==> src/rtl/stream_rx_pkg.sv <==
// Shared definitions for the AXI4-Stream receive front end:
// controller state encoding and the destination channel indices.
package stream_rx_pkg;

  typedef enum logic [1:0] {
    IDLE  = 2'd0,
    RECV  = 2'd1,
    DRAIN = 2'd2,
    DONE  = 2'd3
  } rx_state_e;

  localparam int FEATURE_CH   = 0;
  localparam int WEIGHT_CH    = 1;
  localparam int BIAS_CH      = 2;
  localparam int LEAKYRELU_CH = 3;

endpackage

==> src/rtl/stream_rx_fifo.sv <==
// Synchronous show-ahead FIFO: the head entry is visible on dout while
// empty is low. full/empty are registered so they can gate the stream
// handshake without a combinational path from the pop side.
module stream_rx_fifo #(
  parameter int WIDTH = 72,
  parameter int DEPTH = 16
) (
  input  logic                     clk,
  input  logic                     rst_n,
  input  logic                     push,
  input  logic [WIDTH-1:0]         din,
  input  logic                     pop,
  output logic [WIDTH-1:0]         dout,
  output logic                     full,
  output logic                     empty,
  output logic [$clog2(DEPTH):0]   count
);

  localparam int AW = $clog2(DEPTH);

  logic [WIDTH-1:0] mem [DEPTH];
  logic [AW-1:0]    wr_ptr;
  logic [AW-1:0]    rd_ptr;
  logic [AW:0]      count_next;
  logic             do_push;
  logic             do_pop;

  assign do_push = push & ~full;
  assign do_pop  = pop & ~empty;
  assign dout    = mem[rd_ptr];

  // Occupancy after this cycle's push/pop; a simultaneous pair cancels out.
  always_comb begin
    count_next = count;
    case ({do_push, do_pop})
      2'b10:   count_next = count + (AW+1)'(1);
      2'b01:   count_next = count - (AW+1)'(1);
      default: count_next = count;
    endcase
  end

  // Storage array; contents are don't-care while empty so it needs no reset.
  always_ff @(posedge clk) begin
    if (do_push) mem[wr_ptr] <= din;
  end

  // Pointers, occupancy and the registered full/empty flags.
  always_ff @(posedge clk or negedge rst_n) begin
    if (!rst_n) begin
      wr_ptr <= '0;
      rd_ptr <= '0;
      count  <= '0;
      full   <= 1'b0;
      empty  <= 1'b1;
    end else begin
      if (do_push) wr_ptr <= wr_ptr + AW'(1);
      if (do_pop)  rd_ptr <= rd_ptr + AW'(1);
      count <= count_next;
      full  <= (count_next == (AW+1)'(DEPTH));
      empty <= (count_next == '0);
    end
  end

endmodule

==> src/rtl/stream_rx_demux.sv <==
// AXI4-Stream receive front end: accepts one transfer per command, buffers
// beats in a show-ahead FIFO, steers them to the commanded channel, checks
// the beat count and pulses write_finish once the buffer has drained.
module stream_rx_demux
  import stream_rx_pkg::*;
#(
  parameter  int DATA_W     = 64,
  parameter  int NUM_CH     = 4,
  localparam int CH_W       = $clog2(NUM_CH),
  parameter  int FIFO_DEPTH = 16,
  parameter  int LEN_W      = 16
) (
  input  logic                sclk,
  input  logic                s_rst_n,
  input  logic [DATA_W-1:0]   s_axis_tdata,
  input  logic [DATA_W/8-1:0] s_axis_tkeep,
  input  logic                s_axis_tvalid,
  output logic                s_axis_tready,
  input  logic                s_axis_tlast,
  input  logic                cmd_start,
  input  logic [CH_W-1:0]     cmd_ch,
  input  logic [LEN_W-1:0]    cmd_len,
  output logic                busy,
  output logic                write_finish,
  output logic                len_err,
  output logic [DATA_W-1:0]   rx_data,
  output logic [DATA_W/8-1:0] rx_keep,
  output logic [NUM_CH-1:0]   rx_vld,
  input  logic                rx_rdy
);

  localparam int KEEP_W = DATA_W / 8;
  localparam int FW     = DATA_W + KEEP_W;
  localparam int CNT_W  = $clog2(FIFO_DEPTH) + 1;

  rx_state_e         state;
  rx_state_e         state_next;
  logic [CH_W-1:0]   ch_q;
  logic              ch_ok;
  logic [LEN_W-1:0]  len_q;
  logic [LEN_W-1:0]  beat_cnt;
  logic [LEN_W-1:0]  cnt_inc;
  logic              cmd_take;
  logic              cmd_ch_ok;
  logic              accept;
  logic              hit_len;
  logic              short_last;
  logic              pop;
  logic              drain_done;
  logic              fifo_full;
  logic              fifo_empty;
  logic [CNT_W-1:0]  fifo_count;
  logic [FW-1:0]     fifo_dout;

  assign cmd_take      = (state == IDLE) & cmd_start;
  assign cmd_ch_ok     = int'(cmd_ch) < NUM_CH;
  assign s_axis_tready = (state == RECV) & ~fifo_full;
  assign accept        = s_axis_tvalid & s_axis_tready;
  assign cnt_inc       = (&beat_cnt) ? beat_cnt : beat_cnt + LEN_W'(1);
  assign hit_len       = (len_q != '0) && (cnt_inc == len_q);
  assign short_last    = (len_q != '0) && s_axis_tlast && (cnt_inc < len_q);
  assign pop           = ~fifo_empty & rx_rdy;
  assign drain_done    = fifo_empty | (pop & (fifo_count == CNT_W'(1)));

  assign busy         = (state != IDLE);
  assign write_finish = (state == DONE);
  assign rx_vld       = (ch_ok & ~fifo_empty) ? (NUM_CH'(1) << ch_q) : '0;
  assign rx_data      = fifo_empty ? '0 : fifo_dout[FW-1:KEEP_W];
  assign rx_keep      = fifo_empty ? '0 : fifo_dout[KEEP_W-1:0];

  stream_rx_fifo #(
    .WIDTH (FW),
    .DEPTH (FIFO_DEPTH)
  ) u_fifo (
    .clk   (sclk),
    .rst_n (s_rst_n),
    .push  (accept),
    .din   ({s_axis_tdata, s_axis_tkeep}),
    .pop   (pop),
    .dout  (fifo_dout),
    .full  (fifo_full),
    .empty (fifo_empty),
    .count (fifo_count)
  );

  // Controller next state; DRAIN leaves in the cycle the last beat is popped.
  always_comb begin
    state_next = state;
    case (state)
      IDLE:    if (cmd_start) state_next = RECV;
      RECV:    if (accept && (s_axis_tlast || hit_len)) state_next = DRAIN;
      DRAIN:   if (drain_done) state_next = DONE;
      DONE:    state_next = IDLE;
      default: state_next = IDLE;
    endcase
  end

  // State register.
  always_ff @(posedge sclk or negedge s_rst_n) begin
    if (!s_rst_n) state <= IDLE;
    else          state <= state_next;
  end

  // Command latch, saturating beat counter and sticky length error flag.
  always_ff @(posedge sclk or negedge s_rst_n) begin
    if (!s_rst_n) begin
      ch_q     <= '0;
      ch_ok    <= 1'b0;
      len_q    <= '0;
      beat_cnt <= '0;
      len_err  <= 1'b0;
    end else if (cmd_take) begin
      ch_q     <= cmd_ch;
      ch_ok    <= cmd_ch_ok;
      len_q    <= cmd_len;
      beat_cnt <= '0;
      len_err  <= ~cmd_ch_ok;
    end else if (accept) begin
      beat_cnt <= cnt_inc;
      if (short_last || (hit_len && !s_axis_tlast)) len_err <= 1'b1;
    end
  end

endmodule
==> config.mk <==
export PLATFORM = asap7
export DESIGN_NAME = stream_rx_demux
export DESIGN_NICKNAME = d
export VERILOG_FILES = /design/src/rtl/stream_rx_pkg.sv /design/src/rtl/stream_rx_fifo.sv /design/src/rtl/stream_rx_demux.sv
export SDC_FILE = /design/constraint.sdc
export NUM_CORES = 1
export LEC_CHECK = 0
export CAP_MARGIN = 20
export CORE_MARGIN = 0.5
export CORE_UTILIZATION = 60
export CORNER = BC
export CTS_CLUSTER_DIAMETER = 25
export DETAILED_ROUTE_END_ITERATION = 12
export DONT_BUFFER_PORTS = 1
export GPL_ROUTABILITY_DRIVEN = 1
export PLACE_DENSITY = 0.78
export SLEW_MARGIN = 10
export SYNTH_ARGS = -nofsm -noshare
export SYNTH_HDL_FRONTEND = slang
export SYNTH_SLANG_ARGS = --single-unit
==> constraint.sdc <==
# times in ps, capacitances in fF
create_clock -name sclk -period 300 [get_ports sclk]
set_input_delay 0 -clock sclk [delete_from_list [all_inputs] [get_ports sclk]]
set_output_delay 0 -clock sclk [all_outputs]
set_load 1 [all_outputs]
; After elaboration in Yosys (flattened, before gate mapping)
; Memory sizes are Yosys's and may differ from the RTL's.
; Cells that the tools add are included.
[word_totals]
memories = 1
word_cells = 74
out_inout_bits = 80
regBits = 53
mem_bits_rw = 1152
in_bits = 96
[classes]
addsub = 5
n_eq_ne = 11
mux = 16
bitwise_logic = 11
n_reduce_logical = 17
n_shift = 1
n_lt_le_gt_ge = 1
[mem_list]
columns = name, depth, word_bits, read_ports, rd_ports_with_merged_regs, write_ports, line
row1 = u_fifo.mem, 16, 72, 1, 0, 1, stream_rx_fifo.sv:21  ; logic [WIDTH-1:0] mem [DEPTH];
[op_table]
columns = op, n
row1 = 2-to-1 mux 64 bit, 1
row2 = 2-to-1 mux 16 bit, 3
row3 = "adder 16 x 1 -> 16 bit, second input constant", 1
row4 = equality test 16 bit, 1
row5 = less-than comparator 16 bit, 1
row6 = AND reduction 16 bit, 1
row7 = nonzero test 16 bit, 1
row8 = one-hot mux 5 bit (2 select lines), 1
row9 = "adder 4 x 1 -> 4 bit, second input constant", 2
row10 = AND 1 bit, 8
row11 = 2-to-1 mux 8 bit, 1
row12 = one-hot mux 2 bit (4 select lines), 1
row13 = "equality test 2 bit, second input constant", 3
row14 = 2-to-1 mux 2 bit, 3
row15 = nonzero test 2 bit, 3
row16 = "adder 5 x 1 -> 5 bit, second input constant", 1
row17 = "equality test 5 x 1 -> 1 bit, second input constant", 1
row18 = "equality test 5 bit, second input constant", 1
row19 = logical AND 1 bit, 5
row20 = logical NOT 5 bit, 1
row21 = 2-to-1 mux 1 bit, 5
row22 = "subtractor 5 x 1 -> 5 bit, second input constant", 1
row23 = "equality test 2 x 1 -> 1 bit, second input constant", 2
row24 = 2-to-1 mux 4 bit, 1
row25 = 10 further kinds, 13

; Depth between registers and ports, before layout
; Gate-level depths: netlist of run 1.
[depth]
word_depth = 9
depth_mapped = 11
depth_no_buf = 8

; Modules after synthesis
; A second synthesis of run 1 with hierarchy kept.
[unflattened]
cells_unflattened = 6287
hier_area_um2 = 812.223
[by_module_without_submodules]
columns = mod, instances, seq_area_each_um2, area_per_inst_um2, cells_each
row1 = stream_rx_fifo, 1, 341.609, 767.622, 5932
row2 = stream_rx_demux, 1, 14.405, 44.600, 355

; Worst setup path before layout of run 1
; OpenSTA, ideal clock, no wires.
[synth_path]
path_type = flip-flop to flip-flop
from = register beat_cnt[12]
to = register len_err
path_slack_ps = 19.2
path_buffers = 3
t_arrival_ps = 275.6
required_ps = 294.8
setup_ps = 5.2
synth_period_minus_slack_ps = 280.8
path_stages_with_launch = 12
cell_sequence = DFFASRHQNx1 BUFx6f OR4x1 BUFx6f OA211x2 BUFx6f OA211x2 OR2x2 OR5x1 AO21x1 OA211x2 AO21x2
[synth_via]
elab_chain_cells = 8
word_cells_on_any_way = 11
classes_between = 1 x add/sub / 1 x order compare / 1 x eq/ne / 1 x mux / 7 x reduce/logical
[synth_lines]
columns = element, line
row1 = "start, declared", stream_rx_demux.sv:41  ; logic [LEN_W-1:0] beat_cnt;
row2 = "start signal, assigned", stream_rx_demux.sv:119  ; beat_cnt <= cnt_inc;
row3 = adder 16 x 1 -> 16 bit / AND reduction 16 bit (equally long branches), stream_rx_demux.sv:59  ; assign cnt_inc = (&beat_cnt) ? beat_cnt : beat_cnt + LEN_W'(1);
row4 = 2-to-1 mux 16 bit *, stream_rx_demux.sv:59
row5 = branches (longest 3 deep; another with less-than comparator 16 bit), -
row6 = logical OR 1 bit *, stream_rx_demux.sv:120  ; if (short_last || (hit_len && !s_axis_tlast)) len_err <= 1'b1;
row7 = nonzero test 2 bit (no line) *, -
row8 = AND reduction 2 bit (no line) *, -
row9 = "end signal, assigned", stream_rx_demux.sv:117  ; len_err <= ~cmd_ch_ok;
row10 = "end, declared", stream_rx_demux.sv:25  ; output logic len_err,
; Mark *: on every way between the ends.
; A chain may end at the register's enable or synchronous reset.

; Worst setup path in the final report of run 1
[layout_path]
from = register u_fifo.rd_ptr[2]
to = output port rx_data[5]
[layout_via]
elab_chain_cells = 2
[layout_lines]
columns = element, line
row1 = "start, declared", stream_rx_fifo.sv:23  ; logic [AW-1:0] rd_ptr;
row2 = "start signal, assigned", stream_rx_fifo.sv:57  ; if (do_pop) rd_ptr <= rd_ptr + AW'(1);
row3 = memory read (16 x 72 bit), -
row4 = 2-to-1 mux 64 bit, stream_rx_demux.sv:68  ; assign rx_data = fifo_empty ? '0 : fifo_dout[FW-1:KEEP_W];
row5 = "end, declared", stream_rx_demux.sv:26  ; output logic [DATA_W-1:0] rx_data,
; No other way between the ends.

==> reports/qor.yml, run 1 <==
synthFlopType: "DFFHQNx1"
ys_seq_area_frac: 0.429
fin_crit_ps: 387
dr_wl_m4_mm: 2.46
synth-seq-cells: 1205
numPortBuffers: 0
grt_usage: 0.150
cp.arrival_ps: 387
cellPowerDensity_nw_per_um2: 37700
rows: 137
slew_headroom: 0.0632
core_sq_um: 1370
filler_cell_count: 6507
place.gp.congestion: 0.570
final.period_utilization: 1.29
clk_pin_slew_worst_paths_ps: 17
h-tree-depth: 2
detail_route.wl_per_cell_um: 2.53
synthesis.area_sq_um: 829
wirelength_m2_mm: 7.12
hold_path_end: "u_fifo.mem[1][32]"
vdd_drop_max_mv: 16.4
hold_path_class: "primary input to flip-flop"
cap_violations: 0
seq_area_sq_um: 356
final_nets: 7298
slew_violations: 0
r2r_end: "u_fifo.mem[9][57]"
insertedDiodeCount: 0
overflow: 0
hold_start: "s_axis_tdata[24]"
startpoint_type: "flip-flop"
r2r_start: "u_fifo.wr_ptr[3]"
postLayoutCellArea_sq_um: 934
drtAntennaViolNets: 0
whs_path_depth: 7
dpl-instance-area_sq_um: 825
die_x_um: 38.2
grt_pass1_wl_mm: 28.5
worstPathMaxFanout: 91
wl_m3_mm: 9.31
final_layout_size_suffix_gt1_frac: 0.409
p_leak_nw: 617
r2r_slack_ps: -12
fin_worst_skew_ps: 11.7
ys_types: 44
cts_tree: "built"
worstSetupPathType: "flip-flop to output pin"
grt_max_degree: 92
start_util: 0.604
route.detailed.drc: 0
cts_num_sinks: 1205
via_count: 60400
cts_root_buffer: "BUFx8"
timing.hold.ws_ps: 6.71
drt_iter0_drc: 1314
rsz0062_at_grt: "true"
synthToLayoutAreaGrowth_pct: 12.6
outcome: "finished, violations left"
multiInputGateArea_sq_um: 418
numCtsBuffers: 60
dr.pass1.iters: 7
io_pins: 176
ys_async_sr_fraction: 0.0440
viasPerCell: 7.96
synthCells: 6540
top_layer: "M5"
rr_worst_depth: 5
worst_pin_slew_ps: 300
fmax_ghz: 2.58
avgSynthCellArea_sq_um: 0.127
setup_viol: 89
synth_warnings: 1
routed_wl_mm: 19.2
crit_path_end_kind: "output pin"
cts_max_path_buffers: 3
grt_pass1_vias: 52900
clk_latency_ps: 87
die-area_sq_um: 1460
die_h_um: 38.2
worstPathRequired_ps: 300
hold_viol_final: 0
violations: "negative setup slack"
fin_ws_ps: -87.1
place_hpwl_mm: 10.5
[state kept, by name, indices dropped and copies added, names as in the netlist]
register	cells
u_fifo.rd_ptr	4
ch_q	2
state	2
u_fifo.empty	1
u_fifo.count	5
u_fifo.mem	1152
len_q	16
u_fifo.full	1
ch_ok	1
u_fifo.wr_ptr	4
beat_cnt	16
len_err	1
[per-layer routing]
metal	GRT usage	vias up
M7	0	-
M6	0	0
M5	0.0161	0
M4	0.0283	311
M3	0.311	4215
M2	0.377	33000
M1	-	22900
[synth_stat cells, types with 9 or more instances]
cell type	count	area [sq um]
OAI21x1	87	10.1
AO21x1	1018	89.1
OR2x2	79	6.91
DFFHQNx1	1152	336
OA211x2	289	33.7
OR3x1	176	15.4
DFFASRHQNx1	53	20.1
NOR2x1	595	52.1
XNOR2x2	18	2.89
BUFx6f	10	1.46
OA21x2	848	86.5
BUFx2	588	42.9
INVx1	299	13.1
AND3x1	60	5.25
AND4x1	9	0.919
NAND2x1	768	67.2
OR4x1	14	1.43
AND2x2	427	37.4
[logic make-up after synthesis]
| kind of cell | after synthesis | share of synthesized area |
|---|---|---|
| other cells | 1 | 0.0000528 |
| xor+xnor | 24 | 0.00468 |
| flops | 1205 | 0.429 |
| compound gates | 2260 | 0.268 |
| fa+ha+maj | 4 | 0.000633 |
| simple gates | 2145 | 0.228 |
| buf+inv | 901 | 0.0698 |
[final cells by class]
cell class / count / area share
tie: 53 / 0.00248
tap: 343 / 0.0107
clock inverter: 16 / 0.00205
timing repair buffer: 1148 / 0.115
sequential: 1205 / 0.381
clock buffer: 96 / 0.0267
inverter: 299 / 0.0143
multi-input combinational: 4435 / 0.448
[worst max-delay path: stages, from the launching register on]
cell and delay (ps):
DFFASRHQNx1 49, BUFx3 24, BUFx10 24, OA21x2 46, OA21x2 14, OR3x1 22, INVx1 7, OA21x2 17
[placed cells by master, fill, tap and decap left out, types with 13 or more instances in the layout]
cell         synthesis  layout
AND2x2             427     393
AND2x4               0      34
AND3x1              60      58
AO21x1            1018    1018
BUFx12f              0      46
BUFx16f              0      65
BUFx2              588     822
BUFx3                2     141
BUFx4                0      15
BUFx4f               1      28
BUFx6f              10      91
BUFx8                1      14
DFFASRHQNx1         53      53
DFFHQNx1          1152    1152
INVx1              299     293
NAND2x1            768     768
NOR2x1             595     594
OA211x2            289     289
OA21x2             848     848
OAI21x1             87      87
OR2x2               79      79
OR3x1              176     166
OR4x1               14      13
TIEHIx1              1      53
XNOR2x2             18      18
[how the worst max path moves through the flow]
stage / slack, ps / end / start / cells after the start
4_1_cts: -28 / rx_keep[4] / u_fifo.rd_ptr[0] / 10
6_report: -87 / rx_data[5] / u_fifo.rd_ptr[2] / 7
3_5_place_dp: 8 / u_fifo.mem[6][51] / state[0] / 8
2_1_floorplan: 19 / len_err / beat_cnt[12] / 11
5_1_grt: -101 / rx_data[5] / u_fifo.rd_ptr[2] / 7
3_3_place_gp: 12 / u_fifo.mem[6][47] / state[0] / 8
[power by group]
| group | internal, mW | total (mW) | switching, mW |
|---|---|---|---|
| logic | 10.4 | 17.5 | 7.12 |
| clock network | 2.36 | 4.55 | 2.19 |
| registers | 11.1 | 13.2 | 2.08 |
| total | 23.8 | 35.2 | 11.4 |
[timing repair]
| action | CTS | global route |
|---|---|---|
| gates cloned | 21 | 28 |
| gates resized for setup | 136 | 109 |
| setup endpoints to repair | 72 | 90 |
| hold buffers | 813 | 1 |
| pin swaps | 41 | 52 |
| hold endpoints to repair | 1258 | 1 |
| setup buffers | 22 | 36 |
[metrics by stage]
| step | utilization | TNS (ps) | setup WS (ps) | cells | power [mW] |
|---|---|---|---|---|---|
| 6_report | 0.680 | -3172 | -87.1 | 7595 | 35.2 |
| 3_5_place_dp | 0.601 | 0 | 8.10 | 6567 | 28.7 |
| 2_1_floorplan | - | 0 | 19.2 | 6592 | 27.2 |
| 5_1_grt | 0.680 | -3848 | -101 | 7595 | 36.1 |
| 3_3_place_gp | 0.601 | 0 | 12.4 | 6567 | 28.5 |
| 4_1_cts | 0.672 | -1737 | -27.5 | 7535 | 34.4 |
No activity file was read; power rests on OpenSTA's default activity.
==> run 2, diff against run 1 <==
PLACE_DENSITY = 0.86   (was 0.78)
==> reports/qor.yml, run 2 (synthesis results as in run 1) <==
detail_route.wl_per_cell_um: 2.59
clk_latency_ps: 88
cap_violations: 0
filler_cell_count: 5989
slew_headroom: 0.239
place_hpwl_mm: 10.8
routed_wl_mm: 19.9
top_regs: "u_fifo.mem x1152, beat_cnt x16, len_q x16"
drt_iter0_drc: 1402
overflow: 0
rows: 137
insertedDiodeCount: 0
core_sq_um: 1370
grt_pass1_vias: 55300
cp.arrival_ps: 371
fin_worst_skew_ps: 10.7
dp_slack_ps: 15.3
numCtsBuffers: 58
die_x_um: 38.2
via_count: 62200
die_h_um: 38.2
numPortBuffers: 0
multiInputGateArea_sq_um: 417
rsz0062_at_grt: "true"
fin_crit_ps: 371
clk_pin_slew_worst_paths_ps: 17
crit_path_end_kind: "output pin"
die-area_sq_um: 1460
grt_max_degree: 75
seq_area_sq_um: 356
fin_ws_ps: -71.3
timing.hold.ws_ps: 4.33
cts_num_sinks: 1205
worst_pin_slew_ps: 244
drtAntennaViolNets: 0
p_leak_nw: 621
top_register: "u_fifo.mem"
hold_path_class: "primary input to flip-flop"
place_inst: 6592
route.detailed.drc: 0
cts_tree: "built"
cts_root_buffer: "BUFx8"
worstSetupPathType: "flip-flop to output pin"
final_nets: 7378
slew_violations: 0
h-tree-depth: 2
worstPathMaxFanout: 64
hold_viol_final: 0
grt_usage: 0.154
place.gp.congestion: 0.557
instances_no_fill: 7674
synthToLayoutAreaGrowth_pct: 13.3
io_pins: 176
worstPathRequired_ps: 300
cellPowerDensity_nw_per_um2: 37700
fmax_ghz: 2.69
final.period_utilization: 1.24
dr.pass1.iters: 5
r2r_slack_ps: 6
violations: "negative setup slack"
start_util: 0.604
mostFrequentLayoutCells: "DFFHQNx1 (1152), AO21x1 (1018), BUFx2 (850), OA21x2 (848), NAND2x1 (766)"
outcome: "finished, violations left"
layout_commonest_cell: "DFFHQNx1"
vdd_drop_max_mv: 13.5
final_layout_size_suffix_gt1_frac: 0.417
grt_pass1_wl_mm: 29.4
largest_register_ffs: 1152
startpoint_type: "flip-flop"
tns_ps: -3072
setup_viol: 72
cts_max_path_buffers: 3
viasPerCell: 8.10
## run 2: changes by cell type in the layout (fill, tap and decap cells not counted), moves of 4 or more
cell and change:
BUFx3 +33, BUFx2 +28, BUFx6f +21, AND2x2 +17
AND2x4 -17, BUFx16f -6, INVx3 +4
## run 2: where the power goes
part	internal [mW]	switching, mW	total (mW)
combinational	10.4	7.31	17.7
sequential	11.1	2.12	13.2
clock	2.27	2.20	4.48
total	23.8	11.6	35.4
## run 2: layout make-up
| cell class | count | area share |
|---|---|---|
| multi-input cells | 4433 | 0.444 |
| flip-flops and latches | 1205 | 0.379 |
| repair buffers | 1232 | 0.122 |
| clock buffers | 87 | 0.0250 |
| inverters | 299 | 0.0141 |
| well taps | 343 | 0.0107 |
| clock inverters | 22 | 0.00264 |
| tie cells | 53 | 0.00247 |
## run 2: per-stage QoR
step           total power [mW]  area [sq um]   util
2_1_floorplan              27.2           831      -
3_3_place_gp               28.5           827  0.602
3_5_place_dp               28.6           827  0.602
4_1_cts                    34.2           925  0.674
5_1_grt                    36.2           939  0.684
6_report                   35.4           939  0.684
## run 2: path summary, 6_finish.rpt
path                                  start  cells past startpoint                 end
min in group asynchronous           s_rst_n                      7            len_q[0]
max                        u_fifo.rd_ptr[2]                      8         rx_data[42]
max reg2reg                        state[0]                     10  u_fifo.mem[15][50]
min reg2reg                           ch_ok                      1               ch_ok
min                        s_axis_tdata[20]                      7   u_fifo.mem[0][28]
max in group asynchronous           s_rst_n                      7        u_fifo.empty
## run 2: timing repair
item / CTS / global route
pin swaps: 23 / 60
setup buffers: 26 / 55
resized for setup: 154 / 118
gates cloned: 15 / 38
setup endpoints to repair: 72 / 138
hold endpoints to repair: 1258 / 0
hold buffers: 842 / 0
## run 2: per-layer routing
layer  vias to the layer above  global-route usage  wire length (um)
M6                           0                   0                 7
M3                        5102               0.321              9730
M5                           8              0.0199               386
M4                         374              0.0318              3000
M1                       23100                   -                 -
M7                           -                   0                 0
M2                       33600               0.378              6730
## run 2: worst max-delay path, stage by stage (launching register included)
cell and delay [ps]:
DFFASRHQNx1 50, BUFx6f 20, BUFx6f 19, BUFx6f 46, OA21x2 17, OA21x2 12, OR3x1 23, INVx1 8
OA21x2 16
